File: config.mk
export PLATFORM = asap7
export DESIGN_NAME = mux_rr_nx1
export DESIGN_NICKNAME = d
export VERILOG_FILES = /design/src/rtl/mux_rr_nx1.sv
export SDC_FILE = /design/constraint.sdc
export NUM_CORES = 1
export LEC_CHECK = 0
export ABC_AREA = 1
export BUFFER_PORTS_ARGS = -buffer_cell BUFx4_ASAP7_75t_R
export CAP_MARGIN = 0
export CORE_MARGIN = 1.2
export CORE_UTILIZATION = 57
export CORNER = BC
export DETAILED_ROUTE_END_ITERATION = 8
export PLACE_DENSITY = 0.95
export SYNTH_ARGS = -nofsm -noshare
export SYNTH_HDL_FRONTEND = slang
export SYNTH_SLANG_ARGS = --single-unit
File: constraint.sdc
# times in ps, capacitances in fF
create_clock -name clk -period 500 [get_ports clk]
set_clock_uncertainty 5 [all_clocks]
set_input_delay 100 -clock clk [delete_from_list [all_inputs] [get_ports clk]]
set_output_delay 100 -clock clk [all_outputs]
set_load 5 [all_outputs]
File: src/rtl/mux_rr_nx1.sv
// mux_rr_nx1 -- N-channel round-robin merge onto one registered output.
//
// N producers of WIDTH-bit words share a single consumer. A round-robin
// grant picks one requesting channel per transfer. The selected word is
// captured in one output register stage with a valid/ready handshake.
// The rotating pointer advances only when a word is actually taken.
//
// Optional feature (macro MUX_RR_FORCE_SEL_EN): adds force_en/force_sel,
// which restrict eligibility to one fixed channel (legacy fixed-select
// mux behaviour). Forced transfers do not move the round-robin pointer.
//
// Parameters:
//   WIDTH  data bits per channel (>= 1)
//   N      channel count (>= 2, any value)
//
// Ports:
//   clk        rising-edge clock
//   reset      asynchronous active-high reset
//   in_data    N*WIDTH channel data, channel i at [i*WIDTH +: WIDTH]
//   in_valid   N  per-channel valid
//   in_ready   N  per-channel accept (one-hot or zero)
//   out_data   WIDTH registered selected word
//   out_valid  out_data holds an unconsumed word
//   out_ready  consumer accepts out_data
//   out_sel    index of the channel that produced out_data
//   force_en   (MUX_RR_FORCE_SEL_EN only) restrict grant to force_sel
//   force_sel  (MUX_RR_FORCE_SEL_EN only) forced channel index

module mux_rr_nx1 #(
  parameter int WIDTH = 8,
  parameter int N     = 4
) (
  input  logic                   clk,
  input  logic                   reset,
  input  logic [N*WIDTH-1:0]     in_data,
  input  logic [N-1:0]           in_valid,
  output logic [N-1:0]           in_ready,
  output logic [WIDTH-1:0]       out_data,
  output logic                   out_valid,
  input  logic                   out_ready,
  output logic [$clog2(N)-1:0]   out_sel
`ifdef MUX_RR_FORCE_SEL_EN
  ,
  input  logic                   force_en,
  input  logic [$clog2(N)-1:0]   force_sel
`endif
);

  localparam int          SELW = $clog2(N);
  localparam int unsigned NU   = N;

  logic [SELW-1:0]  ptr;
  logic [SELW-1:0]  gsel;
  logic             found;
  logic             forced;
  logic             load;
  logic [WIDTH-1:0] sel_data;

  // Channel index base+k, wrapped at N (N need not be a power of two).
  function automatic logic [SELW-1:0] wrap_add(input logic [SELW-1:0] base,
                                               input int unsigned k);
    int unsigned s;
    s = 32'(base) + k;
    if (s >= NU) s = s - NU;
    return s[SELW-1:0];
  endfunction

  assign load = !out_valid || out_ready;

  // Grant: first valid channel scanning from ptr upward with wrap.
  always_comb begin
    found  = 1'b0;
    gsel   = '0;
    forced = 1'b0;
`ifdef MUX_RR_FORCE_SEL_EN
    if (force_en) begin
      forced = 1'b1;
      gsel   = force_sel;
      // Out-of-range force index grants nothing.
      if (32'(force_sel) < NU) found = in_valid[force_sel];
    end else begin
      for (int unsigned k = 0; k < NU; k++) begin
        if (!found && in_valid[wrap_add(ptr, k)]) begin
          found = 1'b1;
          gsel  = wrap_add(ptr, k);
        end
      end
    end
`else
    for (int unsigned k = 0; k < NU; k++) begin
      if (!found && in_valid[wrap_add(ptr, k)]) begin
        found = 1'b1;
        gsel  = wrap_add(ptr, k);
      end
    end
`endif
  end

  always_comb begin
    in_ready = '0;
    sel_data = '0;
    for (int unsigned i = 0; i < NU; i++) begin
      if (gsel == SELW'(i)) begin
        sel_data    = in_data[i*WIDTH +: WIDTH];
        in_ready[i] = load && found && !reset;
      end
    end
  end

  always_ff @(posedge clk or posedge reset) begin
    if (reset) begin
      out_valid <= 1'b0;
      out_data  <= '0;
      out_sel   <= '0;
      ptr       <= '0;
    end else if (load) begin
      if (found) begin
        out_valid <= 1'b1;
        out_data  <= sel_data;
        out_sel   <= gsel;
        if (!forced) begin
          if (32'(gsel) == NU - 1) ptr <= '0;
          else                     ptr <= gsel + 1'b1;
        end
      end else begin
        out_valid <= 1'b0;
      end
    end
  end

endmodule

======== Word level (Yosys, flattened, before mapping) ========
Index checks and enable logic that the tools add are counted.
word-level totals
  output and inout port bits .............. 15
  word-level logic and storage cells ...... 66
  register bits ........................... 13
  input bits .............................. 39
cells by class
  $lt $le $gt $ge ......................... 8
  $add $sub $neg .......................... 8
  mux-type cells .......................... 30
  reductions and logical operators ........ 13
  equality and inequality tests ........... 3
operator list
  operator                                                                      number
  8-bit two-way mux                                                             4
  2-bit two-way mux                                                             9
  1-bit two-way mux                                                             13
  2-bit by 3-bit less-than comparator with 1-bit output, second input constant  4
  3-bit >= comparator, second input constant                                    3
  1-bit binary-select mux with 2-bit select                                     4
  2-bit by 1-bit subtractor with 2-bit output, second input constant            4
  2-bit by 2-bit adder with 3-bit output, second input constant                 2
  1-bit logical AND                                                             5
  1-bit zero test                                                               5
  2-bit == test, second input constant                                          2
  2-bit by 1-bit adder with 3-bit output, second input constant                 1
  2-bit by 3-bit >= comparator with 1-bit output, second input constant         1
  2-bit by 1-bit adder with 2-bit output, second input constant                 1
  2-bit by 1-bit == test with 1-bit output, second input constant               1
  2-bit zero test                                                               1
  2-bit AND reduction                                                           1
  1-bit logical OR                                                              1

======== Logic depth before layout (Yosys ltp) ========
Gate-level depths: netlist of run 1.
  depth in word-level cells ............... 19
  gate-level depth with buffers ........... 14
  depth with buffers taken out ............ 12

======== Worst setup path before layout of run 1 ========
OpenSTA, ideal clock, no wires.
  path kind ............................... input port to output port
  start point ............................. input port in_valid[0]
  end point ............................... output port in_ready[0]
  required time ........................... 395.0 ps
  cell stages on the path ................. 11
  buffers on the path ..................... 1
  path slack .............................. 116.1 ps
  data arrival time ....................... 278.9 ps
  path through ............................ INVx1 > NAND2x1 > NAND2x1 > NOR2x1 > OAI21x1 > INVx2 > OAI21x1 > BUFx6f > NAND2x1 > INVx1 > AND3x1
on the way
  word-level cells in the longest chain between the ends .. 15
  elaborated cells on any way between the ends .. 26
  classes of those cells .................. 17 x mux; 9 x reduce/logical
RTL lines
  what                                       RTL line  RTL
  start, declared                            36        input logic [N-1:0] in_valid,
  1-bit binary-select mux with 2-bit select  91        if (!found && in_valid[wrap_add(ptr, k)]) begin
  1-bit two-way mux (implied by the code)    91
  1-bit two-way mux                          91
  1-bit zero test                            91
  1-bit logical AND                          91
  1-bit two-way mux                          91
  1-bit zero test                            91
  1-bit logical AND                          91
  1-bit two-way mux                          91
  1-bit zero test                            91
  1-bit logical AND                          91
  1-bit two-way mux                          91
  1-bit logical AND (2 in a row)             105       in_ready[i] = load && found && !reset;
  1-bit two-way mux (*)                      103       if (gsel == SELW'(i)) begin
  end, declared                              37        output logic [N-1:0] in_ready,
Mark *: on every way between the ends. The rest lies on a longest branch, timed or not. The select of a mux whose other input is x is not followed.

======== Final worst setup path of run 1 ========
  start point ............................. register ptr[0]
  end point ............................... output port in_ready[1]
on the way
  word-level cells in the longest chain between the ends .. 17
  elaborated cells on any way between the ends .. 41
  classes of those cells .................. 7 x add/sub; 4 x order compare; 1 x eq/ne; 21 x mux; 8 x reduce/logical
RTL lines
  what                                                                                             RTL line  RTL
  start, declared                                                                                  52        logic [SELW-1:0] ptr;
  start signal, assigned                                                                           123       else ptr <= gsel + 1'b1;
  parallel branches: the longest is 16 deep, another holds 2-bit by 1-bit adder with 3-bit output  n/a
  1-bit two-way mux (*)                                                                            103
Every way passes the cells marked *. The select of a mux whose other input is x is not followed.

==> results.json, run 1 <==
{
  "clockRootBuffer": "BUFx2",
  "drv_cap": 0,
  "synthArstFlopShare": 1.00,
  "rows": 23,
  "ant_nets": 0,
  "synth.distinct_cells": 25,
  "cts_setup_buffers": 0,
  "netlist_area_um2": 23.4,
  "grt_max_degree": 18,
  "vias": 1780,
  "globalRouteOverflowTotal": 0,
  "avgSynthCellArea_um2": 0.122,
  "track_usage": 0.0772,
  "fin_crit_sh": 0.887,
  "portBuffers": 53,
  "gp_congestion": 0.490,
  "htree_levels": 1,
  "area.growth.synth_to_final_pct": 28.2,
  "cts-hold-fix-buffers": 0,
  "drt_iter0_markers": 16,
  "tightest_slew_ps": 105,
  "die_w_um": 8.80,
  "fmax_mhz": 2260,
  "ys_seq_area_frac": 0.211,
  "drt_wl_total_um": 475,
  "grt_pass1_wl_um": 787,
  "finalSetupViolCount": 0,
  "maxSlewHeadroom": 0.672,
  "holdWs_ps": 35.7,
  "diodes": 0,
  "die_h_um": 8.80,
  "layout-drive-gt1-share": 0.303,
  "core_area_um2": 39.2,
  "dr.pass1.iters": 2,
  "nets": 294,
  "cts.path.max_buffers": 2,
  "postCtsResizedCells": 0,
  "placed_cells": 296,
  "hold_class": "reg2reg",
  "status": "completed",
  "synth-seq-cells": 13,
  "preCtsSetupSlack_ps": 75.1,
  "ys.warnings.count": 1,
  "fin_cells": 300,
  "wl_per_cell_um": 1.58,
  "cts_inserted_buffers": 3,
  "arrival_ps": 338,
  "drv_slew": 0,
  "die_area_um2": 77.5,
  "crit_path_end_kind": "output port",
  "grt_pass1_vias": 1785,
  "worst-path-max-fanout": 16,
  "fin_tns_setup_ps": 0,
  "path_clk_slew_ps": 18,
  "dp_hpwl_um": 403,
  "cp-start-kind": "register",
  "viasPerCell": 5.93,
  "cts_tree": "built",
  "final.min_clock_period_ps": 443,
  "io_pins": 54,
  "route.detailed.drc": 0,
  "critical_path_class": "reg2out",
  "rsz0062_at_grt": "false",
  "final_common_cell": "BUFx4",
  "ys.flop_type": "DFFASRHQNx1",
  "worstPathRequired_ps": 395,
  "finalHoldViolCount": 0,
  "cts_sinks": 13,
  "synthCells": 192,
  "setup_ws_ps": 56.6,
  "final_cell_mix": "BUFx4 (53), NAND2x1 (31), NOR2x1 (28)",
  "clk_latency_ps": 31,
  "start_util": 0.595
}
==> cell families (layout without fill, tap and decap cells) <==
family,count (synthesis),after routing,synth area share
AND/OR/NAND/NOR,103,103,0.484
AO/OA/AOI/OAI,39,39,0.190
buffers and inverters,35,85,0.105
flip-flops,13,13,0.211
other,1,13,0.00187
XOR/XNOR,1,1,0.00687
==> cell usage after synthesis, types with 3 or more instances <==
cell | count | share of area
BUFx6f | 3 | 0.019
DFFASRHQNx1 | 13 | 0.21
OAI21x1 | 11 | 0.055
NAND3x1 | 19 | 0.13
INVx1 | 22 | 0.041
AO21x1 | 3 | 0.011
NAND2x2 | 6 | 0.037
NAND2x1 | 31 | 0.12
BUFx3 | 4 | 0.015
AOI21x1 | 24 | 0.12
AND3x1 | 12 | 0.045
NOR2x2 | 4 | 0.025
NOR2x1 | 28 | 0.10
==> critical path, stage by stage (launching register included) <==
cell	delay, ps
DFFASRHQNx1	83
XOR2x2	52
INVx4	10
NAND2x2	14
NAND2x2	13
NAND2x2	10
OAI21x1	12
NOR2x2	33
NAND2x1	10
INVx1	21
AND3x1	22
BUFx4	22
==> stage by stage <==
stage,area [um^2],utilization
global route,29.9,0.763
CTS,29.9,0.763
detailed placement,29.7,0.756
floorplan,23.9,-
global placement,29.7,0.756
finish,29.9,0.763
==> per-layer routing <==
metal	part of all wire	vias to the layer above	routed length, um	global-route usage
M5	0.061	0	29	0.0283
M6	0	0	0	0
M4	0.10	33	48	0.0219
M2	0.34	925	162	0.161
M1	-	721	-	-
M3	0.49	101	234	0.163
M7	0	-	0	0
==> flip-flops by register name, summed over array words and instances, names as in the netlist <==
| signal | flops |
|---|---|
| out_sel | 2 |
| out_valid | 1 |
| out_data | 8 |
| ptr | 2 |
==> layout make-up <==
class	instances	area (um^2)
clock buffers	4	0.292
fillers	208	9.29
inverters	25	1.22
multi-input cells	143	15.9
flip-flops and latches	13	4.93
well taps	46	1.34
tie cells	13	0.569
repair buffers	56	5.67
==> final timing paths <==
check                                       startpoint                      end  slack [ps]  cells past startpoint
worst max-delay path                ptr[0]$_DFFE_PP0P_              in_ready[1]          57                     11
worst min-delay path            out_sel[0]$_DFFE_PP0P_   out_sel[0]$_DFFE_PP0P_          36                      1
worst max register to register      ptr[0]$_DFFE_PP0P_       ptr[0]$_DFFE_PP0P_         170                      9
worst min register to register  out_sel[0]$_DFFE_PP0P_   out_sel[0]$_DFFE_PP0P_          36                      1
max in group asynchronous                        reset  out_data[3]$_DFFE_PP0P_         384                      2
min in group asynchronous                        reset       ptr[0]$_DFFE_PP0P_          89                      2
Power of run 1 is not shown: default switching activity piles up to over one toggle a cycle in this logic, so the estimate is an artifact.
==> run 2: changes to the inputs <==
--- a/config.mk
+++ b/config.mk
@@ -12,6 +12,7 @@
 export CORE_UTILIZATION = 57
 export CORNER = BC
 export DETAILED_ROUTE_END_ITERATION = 8
+export MAX_ROUTING_LAYER = M5
 export PLACE_DENSITY = 0.95
 export SYNTH_ARGS = -nofsm -noshare
 export SYNTH_HDL_FRONTEND = slang
==> run 2 against run 1 <==
Utilization unchanged. Worst hold slack about the same. Final cell count unchanged. Critical path depth up 1. Routed wire length down 0.63%. First-iteration DRC count rose to 3.2 times the previous value. Via count up 0.79%. Final area unchanged.
==> results.json, run 2 (same netlist as run 1, synthesis figures left out) <==
{
  "cts_setup_buffers": 0,
  "multiInputGateArea_um2": 15.9,
  "core_area_um2": 39.2,
  "route.detailed.drc": 0,
  "rows": 23,
  "cts_tree": "built",
  "fin_util": 0.763,
  "fmax_mhz": 2250,
  "crit_path_end_kind": "output port",
  "fillers": 197,
  "cts.path.max_buffers": 2,
  "grt_pass1_wl_um": 784,
  "layout-drive-gt1-share": 0.303,
  "r2r_end": "out_sel[0]$_DFFE_PP0P_",
  "portBuffers": 53,
  "final.min_clock_period_ps": 445,
  "cts-hold-fix-buffers": 0,
  "dr.pass1.iters": 2,
  "top_regs": "out_data: 8 flops, out_sel: 2 flops, ptr: 2 flops",
  "worstPathRequired_ps": 395,
  "start_util": 0.595,
  "rsz0062_at_grt": "false",
  "crit_start": "ptr[0]$_DFFE_PP0P_",
  "largest_reg_flops": 8,
  "hp-start": "out_sel[0]$_DFFE_PP0P_",
  "grt_max_degree": 18,
  "status": "completed",
  "wl_per_cell_um": 1.57,
  "finalSetupViolCount": 0,
  "io_pins": 54,
  "globalRouteOverflowTotal": 0,
  "r2r_start": "ptr[0]$_DFFE_PP0P_",
  "drt-m2-wl_um": 173,
  "placed_cells": 296,
  "tightest_slew_ps": 104,
  "reg2reg_depth": 9,
  "htree_levels": 1,
  "worst-path-max-fanout": 16,
  "drv_cap": 0,
  "diodes": 0,
  "drt_wl_total_um": 472,
  "final_common_cell": "BUFx4",
  "die_area_um2": 77.5,
  "viasPerCell": 5.98,
  "cts_inserted_buffers": 3,
  "drv_slew": 0,
  "postCtsResizedCells": 0,
  "grt_pass1_vias": 1706,
  "gp_congestion": 0.529,
  "routed-wl-m3_um": 226,
  "whs_endpoint": "out_sel[0]$_DFFE_PP0P_",
  "track_usage": 0.101,
  "seq_area_um2": 4.93,
  "regMostFlops": "out_data",
  "min_delay_path_depth": 1,
  "fin_crit_sh": 0.890,
  "m4_length_um": 42,
  "die_h_um": 8.80,
  "drt_iter0_markers": 51,
  "final_cell_mix": "BUFx4 (53), NAND2x1 (31), NOR2x1 (28)",
  "r2r_slack_ps": 175,
  "cp-start-kind": "register",
  "fin_cells": 300,
  "finalHoldViolCount": 0,
  "arrival_ps": 340,
  "maxSlewHeadroom": 0.676,
  "critical_path_class": "reg2out",
  "dp_hpwl_um": 407,
  "die_w_um": 8.80,
  "cts_sinks": 13,
  "vias": 1794,
  "nets": 294,
  "area.growth.synth_to_final_pct": 28.2,
  "clk_latency_ps": 31,
  "clockRootBuffer": "BUFx2",
  "path_clk_slew_ps": 18,
  "hold_class": "reg2reg",
  "holdWs_ps": 35.8,
  "ant_nets": 0,
  "fin_tns_setup_ps": 0
}
run 2: area by class of cell:
type,instances,area share
Clock buffer,4,0.00974
Inverter,25,0.0409
Multi-Input combinational cell,143,0.532
Sequential cell,13,0.165
Tap cell,46,0.0448
Tie cell,13,0.0190
Timing Repair Buffer,56,0.189
run 2: through the flow:
stage               area, um^2  setup slack [ps]
floorplan                 23.9               116
global placement          29.7              77.5
detailed placement        29.7              74.6
CTS                       29.9              56.1
global route              29.9              42.0
finish                    29.9              54.8
run 2: critical path, stage by stage, from the launching register on:
cell and delay [ps]:
DFFASRHQNx1 79, BUFx3 35, NAND2x1 14, NAND2x1 16, NAND2x2 16, NAND2x2 13
NAND2x2 10, OAI21x1 12, NOR2x2 33, NAND2x1 10, INVx1 21, AND3x1 23
BUFx4 22
run 2: per-layer routing:
| metal | share of wire | up-vias | global-route usage |
|---|---|---|---|
| M7 | 0 | - | - |
| M6 | 0 | 0 | - |
| M5 | 0.064 | 0 | 0.0339 |
| M4 | 0.089 | 39 | 0.0128 |
| M3 | 0.48 | 113 | 0.157 |
| M2 | 0.37 | 921 | 0.173 |
| M1 | - | 721 | - |
run 2: worst max-delay path by stage:
stage | end | slack (ps) | depth (start not counted)
3_3_place_gp | in_ready[1] | 77 | 13
5_1_grt | in_ready[1] | 42 | 12
3_5_place_dp | in_ready[1] | 75 | 13
4_1_cts | in_ready[1] | 56 | 12
6_report | in_ready[1] | 55 | 12
2_1_floorplan | in_ready[0] | 116 | 11
Power of run 2 is left out for the same reason.
==> run 3: changes to the inputs <==
==> constraint.sdc (replaced) <==
# times in ps, capacitances in fF
create_clock -name clk -period 550 [get_ports clk]
set_clock_uncertainty 5 [all_clocks]
set_input_delay 110 -clock clk [delete_from_list [all_inputs] [get_ports clk]]
set_output_delay 110 -clock clk [all_outputs]
set_load 5 [all_outputs]
==> run 3 against run 2 <==
Global-route usage down 0.081 points. Worst hold slack worse by 0.62 ps. Routed wire length is 2.1% lower. First-iteration DRC count shrank 43%.
==> results.json, run 3 (same netlist as run 1, synthesis figures left out) <==
{
  "cts_inserted_buffers": 3,
  "fin_tns_setup_ps": 0,
  "core_area_um2": 39.2,
  "worst-path-max-fanout": 16,
  "rows": 23,
  "dr.pass1.iters": 3,
  "path_cells": "BUFx3 -> NAND2x1 -> NAND2x1 -> NAND2x2 -> NAND2x2 -> NAND2x2 -> OAI21x1 -> NOR2x2 -> NAND2x1 -> INVx1 -> AND3x1 -> BUFx4",
  "cts_sinks": 13,
  "top_regs": "out_data: 8 flops, out_sel: 2 flops, ptr: 2 flops",
  "grt_pass1_wl_um": 774,
  "drt_iter0_markers": 29,
  "preCtsSetupSlack_ps": 102,
  "final_cell_mix": "BUFx4 (53), NAND2x1 (31), NOR2x1 (28)",
  "wl_per_cell_um": 1.54,
  "io_pins": 54,
  "min_delay_path_depth": 1,
  "maxSlewHeadroom": 0.673,
  "critical_path_class": "reg2out",
  "fmax_mhz": 2190,
  "cp-start-kind": "register",
  "worst_path_largest_cell_delay_ps": 78,
  "area.growth.synth_to_final_pct": 28.2,
  "clockRootBuffer": "BUFx2",
  "route.detailed.drc": 0,
  "drv_cap": 0,
  "holdWs_ps": 35.1,
  "largest_reg_flops": 8,
  "final_common_cell": "BUFx4",
  "rsz0062_at_grt": "false",
  "gp_congestion": 0.545,
  "vias": 1744,
  "finalHoldViolCount": 0,
  "fillers": 199,
  "grt_pass1_vias": 1692,
  "seq_area_um2": 4.93,
  "drt-m2-wl_um": 173,
  "portBuffers": 53,
  "cts_tree": "built",
  "setup_ws_ps": 94.0,
  "drv_slew": 0,
  "dp_hpwl_um": 394,
  "m4_length_um": 38,
  "nets": 294,
  "cts.path.max_buffers": 2,
  "die_w_um": 8.80,
  "postCtsResizedCells": 0,
  "viasPerCell": 5.81,
  "crit_path_end_kind": "output port",
  "hold_class": "reg2reg",
  "arrival_ps": 341,
  "die_area_um2": 77.5,
  "tightest_slew_ps": 105,
  "drt_wl_total_um": 462,
  "fin_cells": 300,
  "cts_setup_buffers": 0,
  "multiInputGateArea_um2": 15.9,
  "clk_latency_ps": 30,
  "cts-hold-fix-buffers": 0,
  "grt_max_degree": 18,
  "globalRouteOverflowTotal": 0,
  "start_util": 0.595,
  "diodes": 0,
  "final.min_clock_period_ps": 456,
  "ant_nets": 0,
  "path_clk_slew_ps": 17,
  "die_h_um": 8.80,
  "track_usage": 0.101,
  "status": "completed",
  "finalSetupViolCount": 0,
  "reg2reg_depth": 9,
  "htree_levels": 1,
  "slowest_stage": "DFFASRHQNx1",
  "worstPathRequired_ps": 435,
  "routed-wl-m3_um": 221,
  "placed_cells": 296,
  "fin_crit_sh": 0.829,
  "layout-drive-gt1-share": 0.303,
  "regMostFlops": "out_data"
}
-- run 3: cell counts in the layout (fill, tap and decap cells not counted) --
No cell type changed its count.
-- run 3: worst paths after layout --
check | start | end | slack [ps]
min in group asynchronous | reset | out_valid$_DFFE_PP0P_ | 100
worst min-delay path | out_sel[0]$_DFFE_PP0P_ | out_sel[0]$_DFFE_PP0P_ | 35
worst max register to register | ptr[0]$_DFFE_PP0P_ | ptr[0]$_DFFE_PP0P_ | 220
max in group asynchronous | reset | out_data[2]$_DFFE_PP0P_ | 423
worst min register to register | out_sel[0]$_DFFE_PP0P_ | out_sel[0]$_DFFE_PP0P_ | 35
worst max-delay path | ptr[0]$_DFFE_PP0P_ | in_ready[1] | 94
-- run 3: per-stage QoR --
step / cell area, um^2 / utilization
2_1_floorplan: 23.9 / -
6_report: 29.9 / 0.763
4_1_cts: 29.9 / 0.763
5_1_grt: 29.9 / 0.763
3_3_place_gp: 29.7 / 0.756
3_5_place_dp: 29.7 / 0.756
-- run 3: final cells by class --
class	count	share of cell area
multi-input combinational	143	0.532
timing repair buffer	56	0.189
sequential	13	0.165
tie	13	0.0190
clock buffer	4	0.00974
tap	46	0.0448
inverter	25	0.0409
-- run 3: layer usage --
layer  part of all wire  global-route usage
M7                    0                   -
M2                 0.37               0.174
M3                 0.48               0.147
M4                0.082              0.0224
M6                    0                   -
M5                0.063              0.0334
-- run 3: critical path: cells and delay by family (launching register included) --
kind | cells | cell delay, ps
DFF | 1 | 78
AOI/OAI and AO/OA | 1 | 13
and+or+nand+nor | 8 | 133
buffers and inverters | 3 | 77
Power of run 3 is left out for the same reason.
